===== src/rtl/mux8_rr_arbiter.sv =====
// Round-robin arbiter steering an 8:1 mux, framing each grant as a burst of up to BURST_MAX beats.
// Optional macro MUX8_ARB_LOCK_EN adds lock_i, which holds a grant past BURST_MAX.
module mux8_rr_arbiter #(
   parameter int unsigned BURST_MAX = 4,
   parameter int unsigned CNT_W     = 3
) (
   input  logic       clk,
   input  logic       rst_n,
   input  logic [7:0] req_i,
   input  logic       out_ready_i,
`ifdef MUX8_ARB_LOCK_EN
   input  logic       lock_i,
`endif
   output logic [2:0] sel_o,
   output logic [7:0] gnt_o,
   output logic       out_valid_o,
   output logic       burst_done_o,
   output logic       busy_o
);

   typedef enum logic {StIdle, StXfer} state_e;

   state_e           state_q;
   logic [2:0]       sel_q;
   logic [2:0]       ptr_q;
   logic [7:0]       gnt_q;
   logic [CNT_W-1:0] cnt_q;
   logic             done_q;

   logic [2:0] scan_start;
   logic [2:0] scan_idx;
   logic [2:0] win;
   logic       accept;
   logic       cnt_last;
   logic       lock_act;
   logic       grant_end;

`ifdef MUX8_ARB_LOCK_EN
   assign lock_act = lock_i;
`else
   assign lock_act = 1'b0;
`endif

   // In XFER a new winner is only used on grant end, so scan from sel+1 there.
   always_comb begin
      scan_start = (state_q == StXfer) ? sel_q + 3'd1 : ptr_q;
      scan_idx   = '0;
      win        = scan_start;
      for (int i = 7; i >= 0; i--) begin
         scan_idx = scan_start + 3'(i);
         if (req_i[scan_idx]) win = scan_idx;
      end
   end

   assign out_valid_o = (state_q == StXfer) && req_i[sel_q];
   assign accept      = out_valid_o && out_ready_i;
   assign cnt_last    = (cnt_q == CNT_W'(BURST_MAX - 1));
   assign grant_end   = (state_q == StXfer) &&
                        (!req_i[sel_q] || (accept && cnt_last && !lock_act));

   always_ff @(posedge clk or negedge rst_n) begin
      if (!rst_n) begin
         state_q <= StIdle;
         sel_q   <= '0;
         ptr_q   <= '0;
         gnt_q   <= '0;
         cnt_q   <= '0;
         done_q  <= 1'b0;
      end else begin
         done_q <= 1'b0;
         unique case (state_q)
            StIdle: begin
               if (|req_i) begin
                  state_q <= StXfer;
                  sel_q   <= win;
                  gnt_q   <= 8'(1) << win;
                  cnt_q   <= '0;
               end
            end
            StXfer: begin
               if (grant_end) begin
                  ptr_q  <= sel_q + 3'd1;
                  done_q <= 1'b1;
                  if (|req_i) begin
                     sel_q <= win;
                     gnt_q <= 8'(1) << win;
                     cnt_q <= '0;
                  end else begin
                     state_q <= StIdle;
                     gnt_q   <= '0;
                  end
               end else if (accept && !cnt_last) begin
                  // Saturates at BURST_MAX-1 while a locked burst runs on.
                  cnt_q <= cnt_q + CNT_W'(1);
               end
            end
            default: state_q <= StIdle;
         endcase
      end
   end

   assign sel_o        = sel_q;
   assign gnt_o        = gnt_q;
   assign burst_done_o = done_q;
   assign busy_o       = (state_q == StXfer);

endmodule


===== config.mk =====
export PLATFORM = ihp-sg13g2
export DESIGN_NAME = mux8_rr_arbiter
export DESIGN_NICKNAME = d
export VERILOG_FILES = /design/src/rtl/mux8_rr_arbiter.sv
export SDC_FILE = /design/constraint.sdc
export NUM_CORES = 1
export LEC_CHECK = 0
export BUFFER_PORTS_ARGS = -buffer_cell sg13g2_buf_2
export CORE_UTILIZATION = 55
export CTS_CLUSTER_DIAMETER = 30
export CTS_CLUSTER_SIZE = 6
export DETAILED_ROUTE_END_ITERATION = 16
export GPL_TIMING_DRIVEN = 0
export PLACE_DENSITY_LB_ADDON = 0.12
export RECOVER_POWER = 25
export SLEW_MARGIN = 40
export SYNTH_ARGS = -nofsm -noshare
export SYNTH_HDL_FRONTEND = slang
export SYNTH_SLANG_ARGS = --single-unit

===== constraint.sdc =====
create_clock -name clk -period 1.66 [get_ports clk]
set_input_delay 0.166 -clock clk [delete_from_list [all_inputs] [get_ports clk]]
set_output_delay 0.166 -clock clk [all_outputs]
set_load 0.02 [all_outputs]

* Yosys cells after proc, flatten, opt, wreduce, memory -nomap -nowiden
Index checks and enable logic that the tools add are counted.
** Storage, ports and cells
- Bits of input ports :: 11
- Flip-flop bits (word level) :: 19
** Operators by class
- Add/subtract/negate cells :: 9
- Bitwise gates (word level) :: 1
- Magnitude comparators :: 9
- Shifts and indexed selects :: 1
- Reductions and logical operators :: 11
- Multiplexer cells :: 43
- Equal/unequal tests :: 4
** Operators with widths (count)
- $mux 3 :: 14
- $lt 3x4->1 const B :: 9
- $bmux 1 s3 :: 9
- $mux 8 :: 3
- $pmux 8 s2 :: 1
- $mux 1 :: 13
- $add 3x3->3 const B :: 4
- $pmux 3 s2 :: 2
- $add 3x1->3 const B :: 3
- $reduce_or 8->1 :: 1
- $shl 1x3->8 const A :: 1
- $add 3x2->3 const B :: 2
- $logic_and 1x1->1 :: 5
- $reduce_and 2->1 :: 2
- $eq 3x2->1 const B :: 1
- $ne 3x1->1 const B :: 1
- $logic_not 1->1 :: 2
- $ne 2x1->1 const B :: 1
- $ne 2x2->1 const B :: 1
- $pmux 1 s2 :: 1
- $logic_or 1x1->1 :: 1
- $not 1->1 :: 1

* Longest topological paths before layout
Gate-level depths: netlist (run 1).
- Depth after elaboration :: 17
- Gate-level depth with buffers :: 12
- Gate-level depth less buffers :: 9

* Worst setup path before layout (run 1)
No wires, ideal clock.
- Kind :: register -> register
- From :: register sel_q[0], in the netlist sel_o[0]
- To :: register gnt_q[3], in the netlist gnt_o[3]
- Data required time :: 1.531 ns
- Path slack :: -0.186 ns
- Path buffers :: 2
- Library setup time :: 0.129 ns
- Cell stages (with the launch flop) :: 12
- Arrival :: 1.717 ns
- Path through :: dfrbpq_1 -> buf_8 -> and2_1 -> mux2_2 -> nand2_1 -> buf_4 -> mux4_1 -> and3_1 -> a221oi_1 -> nand3b_1 -> or3_1 -> o21ai_1
** On the way
- Cells in the longest elaborated chain, start to end :: 17
- Elaborated cells on any way between the ends :: 48
- Classes of those cells :: add/sub: 8; eq/ne: 1; shift: 1; mux: 31; reduce/logical: 7
** Ends and longest elaborated chain
- from (decl) :: line 24 : logic [2:0] sel_q;
- from (signal assigned) :: line 75 : sel_q <= win;
- from (signal assigned) :: line 85 : sel_q <= win;
- $add 3x1->3 :: line 46 : scan_start = (state_q == StXfer) ? sel_q + 3'd1 : ptr_q;
- $mux 3 :: line 46
- $add 3x3->3 :: line 50 : scan_idx = scan_start + 3'(i);
- $bmux 1 s3 :: line 51 : if (req_i[scan_idx]) win = scan_idx;
- $mux 1 (not written as such) :: line 51
- $mux 3 (8 in series) :: line 51
- $shl 1x3->8 :: line 76, 86
- $mux 8 :: line 84 : if (|req_i) begin
- $mux 8 :: line 81 : if (grant_end) begin
- $pmux 8 s2 :: line 71 : unique case (state_q)
- to (signal assigned) :: line 76 : gnt_q <= 8'(1) << win;
- to (signal assigned) :: line 86 : gnt_q <= 8'(1) << win;
- to (decl) :: line 26 : logic [7:0] gnt_q;
Parallel ways exist; a longest one is shown, timed or not. The select of a mux whose other input is x is not followed.
A chain may end at the register's enable or synchronous reset.

* Final worst setup path (run 1)
- From :: register state_q, in the netlist busy_o
- To :: register gnt_q[3], in the netlist gnt_o[3]
** On the way
- Cells in the longest elaborated chain, start to end :: 16
- Elaborated cells on any way between the ends :: 46
- Classes of those cells :: add/sub: 7; eq/ne: 2; shift: 1; mux: 29; bitwise: 1; reduce/logical: 6
** Ends and longest elaborated chain
- from (decl) :: line 23 : state_e state_q;
- from (signal assigned) :: line 63 : state_q <= StIdle;
- from (signal assigned) :: line 74 : state_q <= StXfer;
- from (signal assigned) :: line 89 : state_q <= StIdle;
- $mux 3 :: line 46
- $add 3x3->3 :: line 50
- $bmux 1 s3 :: line 51
- $mux 1 (not written as such) :: line 51
- $mux 3 (8 in series) :: line 51
- $shl 1x3->8 :: line 76, 86
- $mux 8 :: line 84
- $mux 8 :: line 81
- $pmux 8 s2 :: line 71
Parallel ways exist; a longest one is shown, timed or not. The select of a mux whose other input is x is not followed.

==> results of run 1 <==
## worst max-delay path, cell delays in order, from the launching register on
cell and delay (ps):
dfrbpq_2 220, buf_8 90, buf_16 70, nor2b_2 50, buf_8 90, o21ai_1 190
a221oi_1 150, a21o_1 140, or4_1 230, a221oi_1 170, nand3b_1 200, or3_1 200
o21ai_1 80
## routing by layer
layer	share of wire [%]	track usage, %	vias to the layer above	routed length, µm
Metal1	-	-	1056	-
Metal2	47	21.2	990	4000
Metal3	43	13.9	153	3720
Metal4	9.1	0.350	10	779
Metal5	1.1	0	-	95
## stage by stage
stage	setup WS (ps)	hold WS [ps]	TNS, ps	utilization, %	instance area, µm²
after floorplan	-68.6	247	-518	-	3610
after global placement	-372	258	-3400	62.9	3810
after detailed placement	-773	276	-7800	64.9	3930
after CTS	-308	156	-2980	71.6	4340
after global routing	-442	154	-4530	73.9	4480
final	-350	160	-3420	73.9	4480
## cells in the final DEF, fill, tap and decap left out
master    count
a21oi_2       4
buf_8        11
dfrbpq_2      3
nor3_2        1
and4_1        1
or2_1         3
and2_2        3
a22oi_1       2
xor2_1        1
mux2_1        5
nor3_1        8
or4_1         1
buf_2        34
buf_4        13
buf_16        2
nor2_1        6
nand2_1      30
nor2_2        1
inv_1         8
nand3_1      12
nor4_1        8
and2_1        6
nand3b_1      5
and3_1        4
xnor2_1       3
nand2b_1      3
mux4_1       14
mux2_2        4
nor2b_2       2
buf_1        42
or3_1         1
dfrbpq_1     16
nor2b_1       3
a21oi_1       9
o21ai_1      29
a221oi_1      7
nand2b_2      1
a21o_1        9
nand2_2       2
## final cells by class
type,count,area (µm²),share of cell area (%)
clock buffers,6,79.8,1.78
multi-input cells,188,2350,52.4
clock inverters,1,5.44,0.122
plain buffers,18,288,6.44
inverters,7,38.1,0.851
repair buffers,78,784,17.5
flip-flops and latches,19,936,20.9
## cells by family after synthesis
group                     Yosys count  share of synthesized area [%]
DFF                                19                           26.0
xor gates and xnor gates            4                           1.62
and+or+nand+nor                   101                           26.1
muxes                              23                           19.7
buffers and inverters              26                           9.32
AOI/OAI and AO/OA                  60                           17.3
## sequential cells by signal, summed over array words and instances (netlist names)
signal and count:
sel_o 3, ptr_q 3, cnt_q 3, busy_o 1, burst_done_o 1, gnt_o 8
## worst max-delay path by stage
| stage | to | slack (ps) | cells past startpoint |
|---|---|---|---|
| 2_1_floorplan | gnt_o[5]$_DFFE_PN0P_ | -70 | 11 |
| 3_3_place_gp | gnt_o[6]$_DFFE_PN0P_ | -370 | 11 |
| 3_5_place_dp | gnt_o[6]$_DFFE_PN0P_ | -770 | 14 |
| 4_1_cts | gnt_o[3]$_DFFE_PN0P_ | -310 | 13 |
| 5_1_grt | gnt_o[3]$_DFFE_PN0P_ | -440 | 12 |
| 6_report | gnt_o[3]$_DFFE_PN0P_ | -350 | 12 |
## repair_timing
item                                    4_1_cts  5_1_grt
hold buffers                                  0        0
pin swaps                                    16       17
endpoints found under the setup margin       11       11
setup buffers                                25       14
gates resized for setup                      24       11
==> impl_metrics.tcl, run 1 <==
set metrics [dict create \
    synth_area_per_cell_um2 15.4 \
    reg2reg_depth 12 \
    die_area_um2 13400 \
    clk_pin_slew_ps 40 \
    die_y_um 116 \
    root_buffer "buf_4" \
    cp-start-kind "flop" \
    hold_path_class "in -> reg" \
    whs_path_depth 3 \
    fin_nets 328 \
    min_period_over_period_pct 121 \
    io_pins 25 \
    status "finished, violations left" \
    ff2ff_setup_slack_ps -350 \
    ys_seq_area_share_pct 26.0 \
    wirelength_mm 8.60 \
    drt_iter0_markers 160 \
    yosys_warnings 1 \
    setup_slack_ps -350 \
    synth-main-ff-cell "dfrbpq_1" \
    fanout_violations 0 \
    end_kind "flop" \
    dp.cells 272 \
    routedWlPerCell_um 27.1 \
    vias 2209 \
    htree_levels 2 \
    yosys-top-cells-area "dfrbpq_1 (26%), mux4_1 (15%), o21ai_1 (7.3%), nand2_1 (6.3%), buf_8 (5.3%)" \
    crit_arrival_ps 2070 \
    cts_made_buffers 5 \
    ys_ff_latch 19 \
    criticalPathCategory "reg -> reg" \
    grt_max_degree 9 \
    taps 0 \
    min_period_ps 2010 \
    cp_max_fo 6 \
    area_growth_pct 25.0 \
    drc_errors 0 \
    finalNonFillerCells 317 \
    yosys.area.top_type_share_pct 26.0 \
    cap_violations 0 \
    coreArea_um2 6060 \
    vias_per_cell 6.97 \
    grt_usage_pct 8.63 \
    ant_nets 0 \
    ys_top_cells_by_count "nand2_1 (31), o21ai_1 (29), dfrbpq_1 (19)" \
    yosysMostFrequentCell "nand2_1" \
    syn_inst 233 \
    fin_skew_ps 3.80 \
    slew_viol_final 0 \
    hold_viol 0 \
    fmax_mhz 498 \
    layout-drive-gt1-share_pct 25.6 \
    tightest_slew_ps 236 \
    synth_fp_nets 244 \
    syn_area_um2 3580 \
    hold_start "out_ready_i" \
    initial_utilization_pct 59.1 \
    antenna_found_initial 0 \
    place_congestion 0.504 \
    grt_setup_unrepaired "true" \
    violations "negative setup slack" \
    grt_first_pass_wirelength_mm 13.3 \
    dpl.hpwl_mm 6.03 \
    fill_cells 283 \
    maxSlewHeadroom_pct 90.6 \
    cts_buffer_depth 2 \
    cts_tree "built" \
    critPathRequiredTime_ps 1720 \
    grt_overflow 0 \
    antennaDiodeCount 0 \
    r2r-start "busy_o$_DFF_PN0_" \
    clkSinkCount 19 \
    rows 20 \
    synthDistinctLibCells 36 \
    whs_endpoint "cnt_q[0]$_DFFE_PN0P_" \
    synth_area_leader_cell "dfrbpq_1" \
    setup_violations 11 \
    port_buffers 23 \
    die_w_um 116 \
    clkLatencyLatePin_ps 190 \
    firstDrtPassIters 4 \
    worstReg2RegEnd "gnt_o[3]$_DFFE_PN0P_" \
    grt_pass1_vias 2090 \
    crit_start "busy_o$_DFF_PN0_" \
]
Power of run 1 is left out: the tool's default activity adds up to more than one toggle a clock period on the data nets, which glitch-free logic cannot reach.
==> run 2: changes to the inputs <==
==> constraint.sdc (replaced) <==
create_clock -name clk -period 1.8 [get_ports clk]
set_input_delay 0.18 -clock clk [delete_from_list [all_inputs] [get_ports clk]]
set_output_delay 0.18 -clock clk [all_outputs]
set_load 0.02 [all_outputs]
==> run 2 against run 1 <==
Compared with the run above: count of clock-buffer cells in the layout up 1; utilization up 6.2 points; sequential share of layout area down 1.6 points; die area unchanged; clock skew up 5.9 ps; sequential cell count unchanged; cell count up 11%; worst setup slack better by 95 ps; wire length up 25%; critical path type unchanged; critical endpoint is now gnt_o[0]$_DFFE_PN0P_; the flow still finishes with violations (negative setup slack); fmax down 2.2%.
==> impl_metrics.tcl, run 2 (synthesis results as in run 1) <==
set metrics [dict create \
    status "finished, violations left" \
    violations "negative setup slack" \
    htree_levels 2 \
    ff2ff_setup_slack_ps -260 \
    ant_nets 0 \
    drt_iter0_markers 259 \
    whs_ps 176 \
    fmax_mhz 487 \
    dpl.hpwl_mm 6.17 \
    routedWlPerCell_um 30.6 \
    root_buffer "buf_4" \
    die_area_um2 13400 \
    grt_usage_pct 9.75 \
    min_period_ps 2060 \
    wl_metal4_mm 1.47 \
    firstDrtPassIters 5 \
    initial_utilization_pct 59.1 \
    highest_layer "Metal5" \
    critPathRequiredTime_ps 1850 \
    die_w_um 116 \
    reg2reg_depth 14 \
    worstReg2RegEnd "gnt_o[0]$_DFFE_PN0P_" \
    cap_violations 0 \
    slew_viol_final 0 \
    drc_errors 0 \
    area_growth_pct 35.6 \
    min_period_over_period_pct 114 \
    crit_start "sel_o[0]$_DFFE_PN0P_" \
    grt_overflow 0 \
    hold_viol 0 \
    cts_buffer_depth 2 \
    fin_nets 361 \
    wl_metal3_mm 4.33 \
    cts_tree "built" \
    grt_pass1_vias 2271 \
    end_kind "flop" \
    fin_skew_ps 9.66 \
    hold_path_class "in -> reg" \
    vias_per_cell 7.32 \
    cp-start-kind "flop" \
    holdBufCountCts 0 \
    cp_max_fo 6 \
    antenna_found_initial 0 \
    wirelength_mm 10.7 \
    final_common_cell "buf_1" \
    port_buffers 23 \
    antennaDiodeCount 0 \
    cp-endpoint "gnt_o[0]$_DFFE_PN0P_" \
    clkSinkCount 19 \
    crit_arrival_ps 2100 \
    coreArea_um2 6060 \
    layout-drive-gt1-share_pct 27.4 \
    r2r-start "sel_o[0]$_DFFE_PN0P_" \
    clkLatencyLatePin_ps 190 \
    io_pins 25 \
    vias 2570 \
    clk_pin_slew_ps 40 \
    taps 0 \
    grt_setup_unrepaired "true" \
    tightest_slew_ps 256 \
    layout_common_cells "buf_1 (70), buf_2 (40), nand2_1 (29), o21ai_1 (29), buf_8 (17)" \
    place_congestion 0.504 \
    setup_violations 12 \
    grt_max_degree 9 \
    rows 20 \
    maxSlewHeadroom_pct 89.8 \
    criticalPathCategory "reg -> reg" \
    setup_slack_ps -255 \
    fanout_violations 0 \
    metal2Wirelength_mm 4.83 \
    cts_made_buffers 5 \
    grt_first_pass_wirelength_mm 15.0 \
    largest_reg_flops 8 \
    die_y_um 116 \
]
-- run 2: cell types whose count changed in the layout (fill, tap and decap cells not counted), moves of 2 or more --
| cell | previous run | this run |
|---|---|---|
| buf_2 | 34 | 40 |
| a21oi_1 | 9 | 7 |
| buf_4 | 13 | 7 |
| a21oi_2 | 4 | 6 |
| buf_1 | 42 | 70 |
| nor4_2 | 0 | 3 |
| buf_8 | 11 | 17 |
| nor4_1 | 8 | 5 |
| nor3_1 | 8 | 6 |
| nor3_2 | 1 | 3 |
-- run 2: final cells by class --
class / instances / area [µm²]
multi-input combinational: 188 / 2410
clock buffer: 7 / 87.1
buffer: 17 / 283
clock inverter: 1 / 5.44
inverter: 7 / 38.1
sequential: 19 / 938
fill: 238 / 1200
timing repair buffer: 112 / 1090
-- run 2: worst max-delay path, stage by stage, from the launching register on --
cell and delay [ps]:
dfrbpq_2 200, buf_8 80, and2_1 100, mux2_2 210
and2_2 120, buf_8 90, buf_16 70, mux4_1 250
buf_1 110, a21oi_2 50, nor4_2 150, nand3b_1 140
buf_1 100, nand3b_1 120, o21ai_1 120
-- run 2: routing by layer --
layer / up-vias / track usage (%)
Metal5: - / 0
Metal4: 17 / 0.560
Metal3: 258 / 14.8
Metal2: 1166 / 25.0
Metal1: 1129 / -
-- run 2: worst min path at each step --
stage                               from              endpoint  cells after the start
CTS                          out_ready_i  cnt_q[0]$_DFFE_PN0P_                      3
global route                 out_ready_i  cnt_q[0]$_DFFE_PN0P_                      3
finish                       out_ready_i  cnt_q[0]$_DFFE_PN0P_                      3
global placement    cnt_q[2]$_DFFE_PN0P_  cnt_q[2]$_DFFE_PN0P_                      2
detailed placement  cnt_q[2]$_DFFE_PN0P_  cnt_q[2]$_DFFE_PN0P_                      2
floorplan           cnt_q[2]$_DFFE_PN0P_  cnt_q[2]$_DFFE_PN0P_                      2
-- run 2: through the flow --
stage | util [%] | instance area (µm²) | cells | TNS, ps | worst slack (ps)
2_1_floorplan | - | 3590 | 233 | 0 | 2.55
3_5_place_dp | 64.6 | 3920 | 272 | -7390 | -739
4_1_cts | 76.2 | 4620 | 336 | -947 | -113
3_3_place_gp | 62.7 | 3800 | 256 | -2290 | -251
6_report | 80.1 | 4860 | 351 | -2390 | -255
5_1_grt | 80.1 | 4860 | 351 | -3580 | -357
-- run 2: what timing repair did --
| item | 4_1_cts | 5_1_grt |
|---|---|---|
| setup buffers | 57 | 21 |
| endpoints found under the setup margin | 11 | 12 |
| gates resized for setup | 39 | 22 |
| pin swaps | 26 | 22 |
Power of run 2 is left out for the same reason.
==> run 3: changes to the inputs <==
--- a/config.mk
+++ b/config.mk
@@ -5,8 +5,9 @@
 export SDC_FILE = /design/constraint.sdc
 export NUM_CORES = 1
 export LEC_CHECK = 0
+export ABC_AREA = 1
 export BUFFER_PORTS_ARGS = -buffer_cell sg13g2_buf_2
-export CORE_UTILIZATION = 55
+export CORE_UTILIZATION = 53
 export CTS_CLUSTER_DIAMETER = 30
 export CTS_CLUSTER_SIZE = 6
 export DETAILED_ROUTE_END_ITERATION = 16
==> run 3 against run 2 <==
Compared with the run above: the flow still finishes with violations (negative setup slack); wire length decreased by 37%; register-to-register slack better by 50 ps; largest cell class unchanged; fmax up 2.4%; first-iteration DRC count is 55% lower; critical path type unchanged; utilization down 7.7 points; count of clock-buffer cells in the layout down 2; final area shrank 21%; clock skew fell by 1.5 ps; critical path depth up 9; critical endpoint is now sel_o[0]$_DFFE_PN0P_; sequential cell count did not move; non-clock buffer count is 50 lower; die area down 12%.
==> impl_metrics.tcl, run 3 <==
set metrics [dict create \
    ys_ff_latch 19 \
    crit_start "busy_o$_DFF_PN0_" \
    fin_skew_ps 8.12 \
    min_period_ps 2010 \
    vias 1889 \
    grt_setup_unrepaired "true" \
    yosysMostFrequentCell "nand2_1" \
    hold_path_class "in -> reg" \
    die_y_um 109 \
    grt_usage_pct 7.81 \
    pre_cts_slack_ps -420 \
    grt_overflow 0 \
    fmax_mhz 498 \
    ant_nets 0 \
    synth_area_per_cell_um2 11.7 \
    hold_start "out_ready_i" \
    die_area_um2 11800 \
    synth_area_leader_cell "dfrbpq_1" \
    routedWlPerCell_um 20.8 \
    coreArea_um2 5270 \
    tightest_slew_ps 232 \
    antennaDiodeCount 0 \
    synth-xor-area-share_pct 2.51 \
    cap_violations 0 \
    hold_viol 0 \
    synth_fp_nets 258 \
    synth-compound-area-share_pct 8.92 \
    finalNonFillerCells 327 \
    synthDistinctLibCells 23 \
    yosys.area_share.simple_pct 48.1 \
    fin_nets 339 \
    whs_ps 210 \
    setup_slack_ps -206 \
    yosys.area.top_type_share_pct 32.2 \
    cts_made_buffers 5 \
    yosys_warnings 1 \
    die_w_um 109 \
    dp.cells 279 \
    min_period_over_period_pct 111 \
    initial_utilization_pct 54.8 \
    grt_max_degree 9 \
    end_kind "flop" \
    root_buffer "buf_4" \
    synthMuxAreaShare_pct 1.26 \
    clk_pin_slew_ps 40 \
    wirelength_mm 6.80 \
    cts_tree "built" \
    syn_area_um2 2890 \
    place_congestion 0.506 \
    final_common_cell "nand2_1" \
    grt_first_pass_wirelength_mm 10.8 \
    dpl.hpwl_mm 4.61 \
    slew_viol_final 0 \
    largest_reg_flops 8 \
    fanout_violations 0 \
    area_growth_pct 32.2 \
    drt_iter0_markers 117 \
    grt_pass1_vias 1853 \
    criticalPathCategory "reg -> reg" \
    drc_errors 0 \
    antenna_found_initial 0 \
    crit_arrival_ps 2070 \
    rows 19 \
    violations "negative setup slack" \
    io_pins 25 \
    synth_comb_area_leader "simple AND/OR/NAND/NOR gates" \
    critPathRequiredTime_ps 1860 \
    ys_top_cells_by_count "nand2_1 (82), nand3_1 (28), nor2_1 (23)" \
    yosys-top-cells-area "dfrbpq_1 (32%), nand2_1 (21%), nand3_1 (8.8%), nand2_2 (6.8%), nor2_1 (5.8%)" \
    maxSlewHeadroom_pct 90.8 \
    syn_inst 247 \
    firstDrtPassIters 4 \
    cp_max_fo 8 \
    layout-drive-gt1-share_pct 29.4 \
    taps 0 \
    htree_levels 2 \
    cts_buffer_depth 2 \
    layout_common_cells "nand2_1 (68), buf_1 (42), nand2_2 (32), nand3_1 (28), buf_2 (27)" \
    port_buffers 24 \
    clkLatencyLatePin_ps 190 \
    synth-main-ff-cell "dfrbpq_1" \
    tns_ps -1760 \
    vias_per_cell 5.78 \
    cp-start-kind "flop" \
    ys_seq_area_share_pct 32.2 \
    status "finished, violations left" \
    clkSinkCount 19 \
    r2r-start "busy_o$_DFF_PN0_" \
    setup_violations 11 \
]
run 3: changes by cell type after synthesis, sizes merged, moves of 13 or more:
cell	delta
nor2	+16
nand3	+16
o21ai	-16
inv	+13
buf	-14
mux4	-14
nand2	+68
run 3: what timing repair did:
| item | 4_1_cts | 5_1_grt |
|---|---|---|
| hold buffers | 0 | 0 |
| gates resized for setup | 48 | 7 |
| pin swaps | 26 | 17 |
| endpoints found under the setup margin | 11 | 11 |
| setup buffers | 34 | 9 |
run 3: layout make-up:
| type | instances | area, µm² |
|---|---|---|
| clock inverters | 1 | 5.44 |
| multi-input cells | 203 | 1860 |
| flip-flops and latches | 19 | 936 |
| inverters | 20 | 138 |
| plain buffers | 4 | 90.7 |
| repair buffers | 75 | 711 |
| clock buffers | 5 | 72.6 |
| fillers | 268 | 1460 |
run 3: cell families after synthesis:
kind of cell,after synthesis
simple gates,168
compound gates,28
buf+inv,25
flops,19
xor+xnor,5
mux,2
run 3: metal layers:
metal   wire length (µm)  share of wire [%]  GRT usage (%)
Metal5                 0                  0              0
Metal4               567                8.3              0
Metal3              2750                 40           11.2
Metal2              3480                 51           21.4
run 3: critical path: stages, from the launching register on:
cell      delay (ps)
dfrbpq_2         190
buf_8             80
inv_8             30
nand2_2           30
nand2_2           60
buf_8             90
buf_16            70
buf_16            70
o21ai_1          170
nand3_1          160
nand3_1          120
nand2_2           80
inv_2             50
nand2_2           50
nand2_2           30
nand2_2           50
nand2_2           30
nand2_2           40
nand2_2           40
xnor2_1          100
buf_4            150
buf_8             80
nor2_1            30
a21oi_1           70
run 3: stage by stage:
step / instance area [µm²] / utilization [%]
floorplan: 2890 / -
global placement: 3110 / 58.9
detailed placement: 3160 / 60.0
CTS: 3740 / 70.8
global route: 3820 / 72.4
finish: 3820 / 72.4
run 3: final timing paths:
| check | slack, ps | to | depth (start not counted) |
|---|---|---|---|
| max | -210 | sel_o[0]$_DFFE_PN0P_ | 23 |
| min | 210 | cnt_q[0]$_DFFE_PN0P_ | 3 |
| max reg2reg | -210 | sel_o[0]$_DFFE_PN0P_ | 23 |
| min reg2reg | 280 | cnt_q[2]$_DFFE_PN0P_ | 2 |
| max in group asynchronous | 1180 | gnt_o[4]$_DFFE_PN0P_ | 3 |
| min in group asynchronous | 410 | cnt_q[1]$_DFFE_PN0P_ | 2 |
Power of run 3 is left out for the same reason.
